===== config.mk =====
export PLATFORM = ihp-sg13g2
export DESIGN_NAME = mem_access_ctrl
export DESIGN_NICKNAME = d
export VERILOG_FILES = /design/src/rtl/mem_access_ctrl.sv
export SDC_FILE = /design/constraint.sdc
export NUM_CORES = 1
export LEC_CHECK = 0
export ABC_AREA = 1
export BUFFER_PORTS_ARGS = -buffer_cell sg13g2_buf_2
export CORE_UTILIZATION = 43
export CTS_CLUSTER_SIZE = 4
export DETAILED_ROUTE_END_ITERATION = 12
export HOLD_SLACK_MARGIN = 0.1
export PLACE_DENSITY_LB_ADDON = 0.05
export RECOVER_POWER = 50
export SLEW_MARGIN = 0
export SYNTH_ARGS = -nofsm -noshare
export SYNTH_HDL_FRONTEND = slang
export SYNTH_SLANG_ARGS = --single-unit

===== constraint.sdc =====
create_clock -name clk -period 1.3 [get_ports clk]
set_input_delay 0.065 -clock clk [delete_from_list [all_inputs] [get_ports clk]]
set_output_delay 0.065 -clock clk [all_outputs]
set_load 0.01 [all_outputs]

===== src/rtl/mem_access_ctrl.sv =====
`default_nettype none
// +----------------------------------------------------------------------------+
// | Module   : mem_access_ctrl                                                 |
// | Brief    : Single-port access controller in front of the unified           |
// |            instruction/data memory. Arbitrates fetch and load/store        |
// |            requests onto one memory port, registers the returned word,     |
// |            acknowledges the requester and rejects out-of-range addresses.  |
// | Options  : MAC_WRITE_PROTECT_EN - when defined, stores below DATA_BASE are  |
// |            rejected (no write, data_ack + addr_err).                       |
// | Revision : 1.0 - initial release                                           |
// +----------------------------------------------------------------------------+
module mem_access_ctrl #(
  parameter int ADDR_W    = 8,
  parameter int WDATA_W   = 8,
  parameter int RDATA_W   = 16,
  parameter int DEPTH     = 64,
  parameter int DATA_BASE = 56
) (
  input  logic               clk,
  input  logic               rst,
  // instruction fetch port
  input  logic               fetch_req,
  input  logic [ADDR_W-1:0]  fetch_addr,
  output logic               fetch_ack,
  output logic [RDATA_W-1:0] instr_out,
  // load/store port
  input  logic               data_req,
  input  logic               data_we,
  input  logic [ADDR_W-1:0]  data_addr,
  input  logic [WDATA_W-1:0] data_wdata,
  output logic               data_ack,
  output logic [RDATA_W-1:0] data_rdata,
  // status
  output logic               addr_err,
  output logic               busy,
  // memory port
  output logic [ADDR_W-1:0]  mem_A,
  output logic [WDATA_W-1:0] mem_WD,
  output logic               mem_WE,
  input  logic [RDATA_W-1:0] mem_out
);

  // One extra bit keeps the bound compares correct even when DEPTH equals 2**ADDR_W.
  localparam logic [ADDR_W:0] DEPTH_EXT     = (ADDR_W+1)'(DEPTH);
  localparam logic [ADDR_W:0] DATA_BASE_EXT = (ADDR_W+1)'(DATA_BASE);

  // Requester select encoding, shared by sel and last_grant.
  localparam logic SEL_FETCH = 1'b0;
  localparam logic SEL_DATA  = 1'b1;

  typedef enum logic [1:0] {
    S_IDLE   = 2'd0,
    S_ACCESS = 2'd1,
    S_RESP   = 2'd2
  } state_t;

  state_t               state_q;
  logic                 last_grant_q;
  logic                 sel_q;
  logic                 store_q;
  logic                 err_q;
  logic                 we_q;
  logic [ADDR_W-1:0]    mem_A_q;
  logic [WDATA_W-1:0]   mem_WD_q;
  logic                 fetch_ack_q;
  logic                 data_ack_q;
  logic                 addr_err_q;
  logic [RDATA_W-1:0]   instr_out_q;
  logic [RDATA_W-1:0]   data_rdata_q;

  // Grant decision for the current IDLE cycle, captured only on a grant.
  logic                 sel_d;
  logic [ADDR_W-1:0]    addr_d;
  logic                 store_d;
  logic                 in_range_d;
  logic                 below_base_d;
  logic                 protect_d;
  logic                 reject_d;
  logic                 we_d;

  // Arbitration and address qualification of the pending request.
  always_comb begin
    sel_d        = SEL_FETCH;
    addr_d       = '0;
    store_d      = 1'b0;
    in_range_d   = 1'b0;
    below_base_d = 1'b0;
    protect_d    = 1'b0;
    reject_d     = 1'b0;
    we_d         = 1'b0;

    // On a tie the requester that lost last time wins; a lone request always wins.
    if (fetch_req && data_req) begin
      sel_d = (last_grant_q == SEL_FETCH) ? SEL_DATA : SEL_FETCH;
    end else begin
      sel_d = data_req ? SEL_DATA : SEL_FETCH;
    end

    addr_d       = (sel_d == SEL_DATA) ? data_addr : fetch_addr;
    store_d      = (sel_d == SEL_DATA) && data_we;
    in_range_d   = ({1'b0, addr_d} < DEPTH_EXT);
    below_base_d = ({1'b0, addr_d} < DATA_BASE_EXT);

`ifdef MAC_WRITE_PROTECT_EN
    protect_d = store_d && below_base_d;
`else
    // Program region is writable; the base compare is kept but never gates a store.
    protect_d = store_d && below_base_d && 1'b0;
`endif

    reject_d = !in_range_d || protect_d;
    we_d     = store_d && !reject_d;
  end

  // Access sequencer: IDLE grants, ACCESS drives the memory and captures, RESP acknowledges.
  always_ff @(posedge clk) begin
    if (rst) begin
      state_q      <= S_IDLE;
      last_grant_q <= SEL_FETCH;
      sel_q        <= SEL_FETCH;
      store_q      <= 1'b0;
      err_q        <= 1'b0;
      we_q         <= 1'b0;
      mem_A_q      <= '0;
      mem_WD_q     <= '0;
      fetch_ack_q  <= 1'b0;
      data_ack_q   <= 1'b0;
      addr_err_q   <= 1'b0;
      instr_out_q  <= '0;
      data_rdata_q <= '0;
    end else begin
      case (state_q)
        S_IDLE: begin
          fetch_ack_q <= 1'b0;
          data_ack_q  <= 1'b0;
          addr_err_q  <= 1'b0;
          if (fetch_req || data_req) begin
            state_q      <= S_ACCESS;
            last_grant_q <= sel_d;
            sel_q        <= sel_d;
            store_q      <= store_d;
            err_q        <= reject_d;
            we_q         <= we_d;
            mem_A_q      <= addr_d;
            mem_WD_q     <= (sel_d == SEL_DATA) ? data_wdata : '0;
          end
        end

        S_ACCESS: begin
          state_q     <= S_RESP;
          we_q        <= 1'b0;
          mem_A_q     <= '0;
          mem_WD_q    <= '0;
          fetch_ack_q <= (sel_q == SEL_FETCH);
          data_ack_q  <= (sel_q == SEL_DATA);
          addr_err_q  <= err_q;
          // Rejected reads return zero; stores never touch the read registers.
          if (sel_q == SEL_FETCH) begin
            instr_out_q <= err_q ? '0 : mem_out;
          end else if (!store_q) begin
            data_rdata_q <= err_q ? '0 : mem_out;
          end
        end

        S_RESP: begin
          state_q     <= S_IDLE;
          fetch_ack_q <= 1'b0;
          data_ack_q  <= 1'b0;
          addr_err_q  <= 1'b0;
        end

        default: begin
          state_q <= S_IDLE;
        end
      endcase
    end
  end

  // The write strobe is gated by reset directly so a reset landing in ACCESS cannot write.
  assign mem_WE     = we_q && !rst;
  assign mem_A      = mem_A_q;
  assign mem_WD     = mem_WD_q;
  assign fetch_ack  = fetch_ack_q;
  assign data_ack   = data_ack_q;
  assign addr_err   = addr_err_q;
  assign instr_out  = instr_out_q;
  assign data_rdata = data_rdata_q;
  assign busy       = (state_q != S_IDLE);

endmodule
`default_nettype wire


==> results of run 1 <==
-- cell type report --
cell class	instances	area, um^2	share of cell area [%]
sequential	57	2796	38.09
timing repair buffer	179	1849	25.19
multi-input combinational	188	1700	23.16
tie	57	413.7	5.635
clock buffer	17	391.9	5.339
inverter	26	152.4	2.076
clock inverter	7	38.10	0.5190
-- power by group --
part | internal (uW) | switching [uW]
logic | 245 | 248
registers | 2520 | 40.8
clock network | 941 | 524
total | 3710 | 813
-- worst max path at each step --
stage | startpoint | to | slack, ns | cells after the start
floorplan | state_q[0]$_SDFFE_PP0P_ | data_rdata[0]$_SDFFE_PP0P_ | 0.46 | 7
global placement | state_q[0]$_SDFFE_PP0P_ | data_rdata[5]$_SDFFE_PP0P_ | 0.26 | 7
detailed placement | state_q[0]$_SDFFE_PP0P_ | data_rdata[10]$_SDFFE_PP0P_ | 0.22 | 7
CTS | state_q[1]$_SDFFE_PP0P_ | mem_A[5]$_SDFFE_PP0P_ | 0.01 | 6
global route | state_q[0]$_SDFFE_PP0P_ | mem_A[3]$_SDFFE_PP0P_ | -0.03 | 11
finish | state_q[0]$_SDFFE_PP0P_ | mem_A[3]$_SDFFE_PP0P_ | 0.09 | 11
-- flip-flops by register name, summed over array words and instances, names as in the netlist --
register and flops:
fetch_ack 1, store_q 1, data_rdata 16, mem_WD 8
err_q 1, data_ack 1, state_q 2, instr_out 16
sel_q 1, mem_A 8, we_q 1, addr_err 1
-- cells by family (layout without fill, tap and decap cells) --
kind of cell / after synthesis / in the layout / synth area share (%)
AO/OA/AOI/OAI: 57 / 57 / 11.15
other: 1 / 57 / 0.1496
flip-flops: 57 / 57 / 57.58
buffers and inverters: 41 / 229 / 7.295
AND/OR/NAND/NOR: 131 / 131 / 23.83
-- critical path, delay by kind of cell, from the launching register on --
| kind | cells | cell delay [ns] |
|---|---|---|
| AOI/OAI and AO/OA | 1 | 0.09 |
| buffers and inverters | 6 | 0.43 |
| DFF | 1 | 0.20 |
| and+or+nand+nor | 4 | 0.37 |
-- through the flow --
step	utilization (%)	cell area [um^2]	TNS, ns
6_report	68.11	7341	0
5_1_grt	68.11	7341	-0.03261
4_1_cts	67.98	7327	0
3_5_place_dp	56.57	6096	0
3_3_place_gp	56.57	6096	0
2_1_floorplan	-	5256	0
-- placed cells by master, fill, tap and decap left out, types with 2 or more instances in the layout --
cell / n
tiehi: 57
inv_2: 3
nand2_2: 3
dfrbpq_2: 2
nor2_2: 11
nor3_1: 13
a21oi_1: 29
nand2_1: 40
dlygate4sd3_1: 48
a21oi_2: 4
nand3_1: 5
nor3_2: 10
o21ai_1: 23
inv_1: 29
nor2_1: 32
dfrbpq_1: 55
buf_2: 51
buf_8: 16
nor2b_1: 6
buf_1: 77
nand2b_1: 9
buf_4: 3
-- per-layer routing --
| layer | vias to the layer above | GRT usage [%] | part of all wire [%] |
|---|---|---|---|
| Metal5 | - | 0 | 0 |
| Metal4 | 0 | 0 | 1.0 |
| Metal1 | 1398 | - | - |
| Metal3 | 17 | 12.21 | 45 |
| Metal2 | 1040 | 17.65 | 54 |
-- timing repair --
item | CTS | global route
setup buffers | 0 | 11
setup endpoints to repair | 0 | 6
hold buffers | 49 | 0
gates resized for setup | 0 | 8
endpoints found under the hold margin | 53 | 0
==> impl_metrics.env, run 1 <==
export IMPL_clk_path_buf_depth=2
export IMPL_min_to="err_q$_SDFFE_PP0P_"
export IMPL_fin_ws_ns=0.09232
export IMPL_end_kind="flip-flop"
export IMPL_die_w_um=141.2
export IMPL_setup_viol=0
export IMPL_ys_seq_area_share_pct=57.58
export IMPL_netlist_area_leader_share_pct=57.58
export IMPL_relSlewSlack_pct=90.88
export IMPL_cp_arrival_ns=1.41
export IMPL_r2r_end="mem_A[3]$_SDFFE_PP0P_"
export IMPL_holdPathStages=7
export IMPL_die_height_um=141.2
export IMPL_core_area_um2=10780
export IMPL_wire_per_inst_um=19.42
export IMPL_finalWeightedCongestion=0.5397
export IMPL_worst_path_max_fanout=8
export IMPL_clkSinkCount=57
export IMPL_synth_most_common_cell="dfrbpq_1"
export IMPL_run_status="finished, violations left"
export IMPL_die_area_um2=19940
export IMPL_maxCapViolations=0
export IMPL_clk_pin_slew_ns=0.03
export IMPL_path_class="reg2reg"
export IMPL_fillers=547
export IMPL_synthFlopType="dfrbpq_1"
export IMPL_worst_path_largest_cell_delay_ns=0.20
export IMPL_instances_no_fill=531
export IMPL_cts_tree="done"
export IMPL_syn_mean_instance_area_um2=16.90
export IMPL_drive_gt1_share_pct=19.59
export IMPL_reg2reg_depth=11
export IMPL_skew_ns=0.003195
export IMPL_wl_metal4_um=105
export IMPL_first_iter_violations=132
export IMPL_cts_buffers=17
export IMPL_worstPathCellList="nor2_2, nand2_2, nor2_2, buf_1, buf_1, buf_1, buf_1, buf_1, buf_1, nand2_1, o21ai_1"
export IMPL_num_vias=2455
export IMPL_synth_seq_cells=57
export IMPL_hold_viol_final=0
export IMPL_period_needed_ns=1.208
export IMPL_vias_per_cell=4.623
export IMPL_hpwlAfterDp_um=7524
export IMPL_io_pins=98
export IMPL_ant_nets=0
export IMPL_worstSetupStartpointType="flip-flop"
export IMPL_nWellTaps=0
export IMPL_initial_core_util_pct=45.00
export IMPL_root_buffer="buf_4"
export IMPL_finalNetCount=571
export IMPL_synth_area_top_cells="dfrbpq_1 58%, nand2_1 6.1%, a21oi_1 5.4%"
export IMPL_grt_pass1_vias=2577
export IMPL_drv_fanout=1
export IMPL_grt_max_degree=17
export IMPL_synth_cells=287
export IMPL_antennaDiodeCount=0
export IMPL_worstPathRequired_ns=1.50
export IMPL_hold_start="data_addr[7]"
export IMPL_synth_top_cell_by_area="dfrbpq_1"
export IMPL_grt_antenna_before_repair=0
export IMPL_worst_path_max_delay_cell="dfrbpq_1"
export IMPL_h_tree_depth=4
export IMPL_grt_use_total_pct=7.317
export IMPL_violations="max-fanout violations"
export IMPL_holdWs_ns=0.1308
export IMPL_yosys_warnings=1
export IMPL_dr_pass1_iters=4
export IMPL_worst_r2r_setup_slack_ns=0.09
export IMPL_clkLatencyLatePin_ns=0.33
export IMPL_worstMarginPinSlew_ns=0.2288
export IMPL_power_density_nw_per_um2=616.1
export IMPL_fin_crit_sh_pct=92.90
export IMPL_dr_wl_metal3_um=4599
export IMPL_syn_to_final_growth_pct=51.37
export IMPL_max_clock_freq_mhz=828.0
export IMPL_num_rows=27
export IMPL_worst_path_most_repeated_cell="buf_1"
export IMPL_synth_cell_type_count=24
export IMPL_finalPower_uw=4523
export IMPL_overflow=0
export IMPL_grt_pass1_wl_um=15890
export IMPL_r2r_start="state_q[0]$_SDFFE_PP0P_"
export IMPL_port_buffers=97
export IMPL_leakage_uw=0.2619
export IMPL_drc=0
export IMPL_synth_common_cells="57 x dfrbpq_1, 41 x nand2_1, 32 x nor2_1"
export IMPL_slew_viol_final=0
export IMPL_routed_wl_um=10310
export IMPL_synth_area_um2=4850
export IMPL_dp_cells=447
export IMPL_hold_class="in2reg"
export IMPL_ir_drop_mv=9.721
export IMPL_wl_metal2_um=5605
export IMPL_place_ws_ns=0.2174
(Power assumes the default switching activity.)
==> run 2: changes to the inputs <==
Clock period 1.3 ns to 1.47 ns, I/O delays scaled along.
==> run 2 against run 1 <==
  * The flow still finishes with violations (max-fanout violations)
  * Combinational power is 14% lower
  * Global-route usage is 0.061 points lower
  * Worst setup slack better by 0.046 ns
  * Non-clock buffer count is 12 lower
  * Critical path depth is 5 lower
  * Count of clock-buffer cells in the layout stayed put
  * Via count is 2.2% lower
  * Sequential share of layout area is 0.63 points higher
  * Routed wire length is 2.2% lower
  * Sequential power is 11% lower
  * Critical path type unchanged
==> impl_metrics.env, run 2 (synthesis results as in run 1) <==
export IMPL_wire_per_inst_um=19.42
export IMPL_port_buffers=97
export IMPL_die_area_um2=19940
export IMPL_first_iter_violations=116
export IMPL_syn_to_final_growth_pct=48.71
export IMPL_holdWs_ns=0.1441
export IMPL_cts_setup_buffers=0
export IMPL_cp_arrival_ns=1.54
export IMPL_core_area_um2=10780
export IMPL_hpwlAfterDp_um=7659
export IMPL_clkSinkCount=57
export IMPL_fin_tns_setup_ns=0
export IMPL_overflow=0
export IMPL_nWellTaps=0
export IMPL_ir_drop_mv=5.164
export IMPL_grt_max_degree=17
export IMPL_leakage_uw=0.2695
export IMPL_run_status="finished, violations left"
export IMPL_drv_fanout=1
export IMPL_num_rows=27
export IMPL_wl_metal4_um=36
export IMPL_worstPathRequired_ns=1.67
export IMPL_worstSetupStartpointType="flip-flop"
export IMPL_grt_use_total_pct=7.256
export IMPL_path_class="reg2reg"
export IMPL_antennaDiodeCount=0
export IMPL_grt_antenna_before_repair=0
export IMPL_h_tree_depth=4
export IMPL_hold_class="in2reg"
export IMPL_fillers=549
export IMPL_vias_per_cell=4.626
export IMPL_root_buffer="buf_4"
export IMPL_worst_path_max_fanout=8
export IMPL_dr_wl_metal3_um=4565
export IMPL_wl_metal2_um=5477
export IMPL_finalWeightedCongestion=0.5414
export IMPL_finalPower_uw=3972
export IMPL_io_pins=98
export IMPL_cts_buffers=17
export IMPL_die_height_um=141.2
export IMPL_rsz0062_at_grt="no"
export IMPL_setup_viol=0
export IMPL_drive_gt1_share_pct=18.30
export IMPL_final_common_cell="buf_1"
export IMPL_maxCapViolations=0
export IMPL_die_w_um=141.2
export IMPL_violations="max-fanout violations"
export IMPL_cts_tree="done"
export IMPL_grt_pass1_vias=2674
export IMPL_power_density_nw_per_um2=550.7
export IMPL_clk_pin_slew_ns=0.03
export IMPL_routed_wl_um=10080
export IMPL_grt_pass1_wl_um=16120
export IMPL_fin_crit_sh_pct=90.58
export IMPL_dr_pass1_iters=4
export IMPL_skew_ns=0.003576
export IMPL_finalNetCount=559
export IMPL_period_needed_ns=1.331
export IMPL_max_clock_freq_mhz=751.1
export IMPL_clkLatencyLatePin_ns=0.32
export IMPL_clk_path_buf_depth=2
export IMPL_relSlewSlack_pct=90.80
export IMPL_slew_viol_final=0
export IMPL_ant_nets=0
export IMPL_drc=0
export IMPL_initial_core_util_pct=45.00
export IMPL_layout_common_cells="73 x buf_1, 57 x dfrbpq_1, 57 x tiehi"
export IMPL_end_kind="flip-flop"
export IMPL_num_vias=2401
export IMPL_worstMarginPinSlew_ns=0.2306
export IMPL_hold_viol_final=0
-- run 2: changes by cell type in the layout (fill, tap and decap cells not counted) --
cell	delta
nand2b_2	+1
buf_4	-2
dfrbpq_1	+2
dlygate4sd3_1	-1
nand2b_1	-1
inv_2	-1
buf_1	-4
buf_2	-4
nand2_2	-1
inv_1	+1
dlygate4sd2_1	-1
nand2_1	+1
dfrbpq_2	-2
-- run 2: worst max-delay path, stage by stage (launching register included) --
cell and delay, ns:
dfrbpq_1 0.21, inv_1 0.15, buf_1 0.15, buf_1 0.15, a21oi_1 0.09, nor3_1 0.08, dlygate4sd3_1 0.38
-- run 2: repair_timing --
item | 4_1_cts | 5_1_grt
gates resized for setup | 0 | 3
setup endpoints to repair | 0 | 5
hold buffers | 47 | 0
hold endpoints to repair | 52 | 0
-- run 2: layer usage --
metal   GRT usage [%]  up-vias  part of all wire (%)
Metal1              -     1371                     -
Metal2          17.35     1028                    54
Metal3          12.23        2                    45
Metal4              0        0                  0.36
Metal5              0        -                     0
-- run 2: cell type report --
cell class,instances,area (um^2),share of cell area [%]
flip-flops and latches,57,2792,38.72
inverters,26,150.6,2.088
clock buffers,17,391.9,5.434
repair buffers,167,1724,23.90
clock inverters,7,38.10,0.5283
tie cells,57,413.7,5.736
multi-input cells,188,1702,23.60
-- run 2: final timing paths --
| check | from | end | slack [ns] | cells after the start |
|---|---|---|---|---|
| setup / recovery | err_q$_SDFFE_PP0P_ | instr_out[14]$_SDFFE_PP0P_ | 0.14 | 6 |
| hold / removal | data_addr[7] | err_q$_SDFFE_PP0P_ | 0.14 | 7 |
| setup reg to reg | err_q$_SDFFE_PP0P_ | instr_out[14]$_SDFFE_PP0P_ | 0.14 | 6 |
| hold reg to reg | mem_WD[3]$_SDFFE_PP0P_ | mem_WD[3]$_SDFFE_PP0P_ | 0.28 | 2 |
-- run 2: through the flow --
stage | cells | utilization, % | worst slack, ns | cell area [um^2]
2_1_floorplan | 343 | - | 0.6257 | 5256
3_3_place_gp | 448 | 56.62 | 0.4362 | 6102
3_5_place_dp | 448 | 56.62 | 0.3785 | 6102
4_1_cts | 519 | 67.73 | 0.06326 | 7299
5_1_grt | 519 | 66.92 | 0.003947 | 7212
6_report | 519 | 66.92 | 0.1385 | 7212
-- run 2: where the power goes --
part / internal [uW] / switching (uW) / total, uW
Combinational: 208 / 215 / 423
Clock: 831 / 450 / 1280
Sequential: 2230 / 36.5 / 2270
==> run 3: changes to the inputs <==
Settings changed: ABC_AREA 1 to unset, CORE_MARGIN set to 35.
==> run 3 against run 2 <==
  * The run still ends with max-fanout violations unresolved
  * Global-route usage decreased by 2.1 points
  * Cell count decreased by 1.2%
  * Clock power about the same
  * First-iteration DRC count decreased by 44%
  * Flip-flop and latch count unchanged
  * Maximum frequency decreased by 3.3%
  * Worst setup slack got worse by 0.045 ns
  * Sequential power decreased by 2%
  * Largest power group unchanged
  * Combinational power decreased by 7.8%
  * Utilization increased by 0.41 points
  * Sequential share of layout area decreased by 0.058 points
==> impl_metrics.env, run 3 <==
export IMPL_clkLatencyLatePin_ns=0.33
export IMPL_final_area_um2=7223
export IMPL_end_kind="flip-flop"
export IMPL_dr_pass1_iters=4
export IMPL_drc=0
export IMPL_drv_fanout=1
export IMPL_overflow=0
export IMPL_leakage_uw=0.2626
export IMPL_synth_most_common_cell="nand2_1"
export IMPL_skew_ns=0.002924
export IMPL_yosys_warnings=1
export IMPL_synth_cell_type_count=24
export IMPL_path_class="reg2reg"
export IMPL_synthFlopType="dfrbpq_1"
export IMPL_grt_use_total_pct=5.182
export IMPL_io_pins=98
export IMPL_hpwlAfterDp_um=9322
export IMPL_die_w_um=175.6
export IMPL_worstPathCellList="nor2b_2, nor2b_2, buf_1, nand2_1, a21oi_1, dlygate4sd3_1"
export IMPL_vias_per_cell=4.585
export IMPL_initial_core_util_pct=44.70
export IMPL_slew_viol_final=0
export IMPL_wl_metal2_um=6534
export IMPL_worst_path_max_fanout=8
export IMPL_syn_to_final_growth_pct=50.62
export IMPL_final_common_cell="nand2_1"
export IMPL_num_rows=27
export IMPL_synth_area_um2=4795
export IMPL_dpl_cell_area_um2=6037
export IMPL_finalNetCount=553
export IMPL_drive_gt1_share_pct=13.84
export IMPL_h_tree_depth=4
export IMPL_worst_path_max_delay_cell="dlygate4sd3_1"
export IMPL_synth_cells=276
export IMPL_grt_max_degree=17
export IMPL_worst_path_most_repeated_cell="nor2b_2"
export IMPL_worstPathRequired_ns=1.68
export IMPL_hold_viol_final=0
export IMPL_worst_path_largest_cell_delay_ns=0.37
export IMPL_violations="max-fanout violations"
export IMPL_worstMarginPinSlew_ns=0.2136
export IMPL_grt_antenna_before_repair=0
export IMPL_first_iter_violations=65
export IMPL_netlist_area_leader_share_pct=58.23
export IMPL_cts_tree="done"
export IMPL_port_buffers=97
export IMPL_cts_buffers=17
export IMPL_max_clock_freq_mhz=726.5
export IMPL_synth_top_cell_by_area="dfrbpq_1"
export IMPL_root_buffer="buf_4"
export IMPL_ys_seq_area_share_pct=58.23
export IMPL_wl_metal4_um=86
export IMPL_instances_no_fill=513
export IMPL_wire_per_inst_um=23.04
export IMPL_finalPower_uw=3901
export IMPL_synth_area_top_cells="dfrbpq_1 58%, nand2_1 12%, a21oi_1 6.8%"
export IMPL_num_vias=2352
export IMPL_relSlewSlack_pct=91.48
export IMPL_power_density_nw_per_um2=540.1
export IMPL_dp_cells=437
export IMPL_grt_pass1_wl_um=17430
export IMPL_layout_common_cells="81 x nand2_1, 72 x buf_1, 57 x dfrbpq_1, 57 x tiehi, 52 x dlygate4sd3_1"
export IMPL_routed_wl_um=11820
export IMPL_maxCapViolations=0
export IMPL_clkSinkCount=57
export IMPL_synth_common_cells="81 x nand2_1, 57 x dfrbpq_1, 36 x a21oi_1"
export IMPL_die_height_um=175.6
export IMPL_core_area_um2=10730
export IMPL_grt_pass1_vias=2468
export IMPL_setup_viol=0
export IMPL_finalWeightedCongestion=0.5233
export IMPL_die_area_um2=30840
export IMPL_period_needed_ns=1.377
export IMPL_clk_pin_slew_ns=0.03
export IMPL_worstSetupStartpointType="flip-flop"
export IMPL_ant_nets=0
export IMPL_hold_class="reg2reg"
export IMPL_dr_wl_metal3_um=5196
export IMPL_fin_crit_sh_pct=93.64
export IMPL_nWellTaps=0
export IMPL_fillers=564
export IMPL_rsz0062_at_grt="no"
export IMPL_cp_arrival_ns=1.58
export IMPL_antennaDiodeCount=0
export IMPL_clk_path_buf_depth=2
export IMPL_ir_drop_mv=5.554
export IMPL_run_status="finished, violations left"
export IMPL_syn_mean_instance_area_um2=17.37
export IMPL_fin_tns_setup_ns=0
export IMPL_synth_seq_cells=57
[run 3: final cells by class]
class | instances | area, um^2 | area share [%]
clock buffers | 17 | 391.9 | 5.426
repair buffers | 170 | 1789 | 24.77
tie cells | 57 | 413.7 | 5.727
multi-input cells | 191 | 1722 | 23.84
inverters | 14 | 76.20 | 1.055
flip-flops and latches | 57 | 2792 | 38.66
clock inverters | 7 | 38.10 | 0.5275
[run 3: path summary, 6_finish.rpt]
| check | start | endpoint | slack [ns] | cells after the start |
|---|---|---|---|---|
| hold / removal | mem_WD[0]$_SDFFE_PP0P_ | mem_WD[0]$_SDFFE_PP0P_ | 0.28 | 2 |
| setup reg to reg | sel_q$_SDFFE_PP0P_ | data_rdata[3]$_SDFFE_PP0P_ | 0.09 | 6 |
| hold reg to reg | mem_WD[0]$_SDFFE_PP0P_ | mem_WD[0]$_SDFFE_PP0P_ | 0.28 | 2 |
| setup / recovery | sel_q$_SDFFE_PP0P_ | data_rdata[3]$_SDFFE_PP0P_ | 0.09 | 6 |
[run 3: where the power goes]
| group | switching (uW) | internal [uW] | total, uW |
|---|---|---|---|
| Sequential | 29.3 | 2200 | 2230 |
| Combinational | 181 | 208 | 390 |
| Clock | 453 | 831 | 1280 |
[run 3: worst max-delay path, delay by kind of cell (launching register included)]
| kind | cells | cell delay [ns] |
|---|---|---|
| and+or+nand+nor | 3 | 0.39 |
| buffers and inverters | 2 | 0.57 |
| DFF | 1 | 0.23 |
| AOI/OAI and AO/OA | 1 | 0.07 |
[run 3: cell families after synthesis]
family | Yosys count | share of synthesized area [%]
buffers and inverters | 27 | 5.713
flip-flops | 57 | 58.23
AO/OA/AOI/OAI | 55 | 11.12
multiplexers | 9 | 3.405
AND/OR/NAND/NOR | 127 | 21.38
other | 1 | 0.1513
[run 3: repair_timing]
action,4_1_cts,5_1_grt
hold buffers,52,0
endpoints found under the hold margin,53,0
gates resized for setup,0,1
endpoints found under the setup margin,0,2
setup buffers,0,0
[run 3: stage by stage]
step                      utilization, %  setup WS (ns)  hold WS, ns
after global routing               67.33        0.01122       0.2745
after detailed placement           56.27         0.4298       0.2490
after global placement             56.27         0.4387       0.2465
final                              67.33        0.09345       0.2781
after floorplan                        -         0.6092       0.1722
after CTS                          68.19        0.05417       0.2800
[run 3: per-layer routing]
layer	track usage, %	part of all wire (%)
Metal2	13.24	55
Metal3	8.029	44
Metal4	0	0.73
Metal5	0	0.025
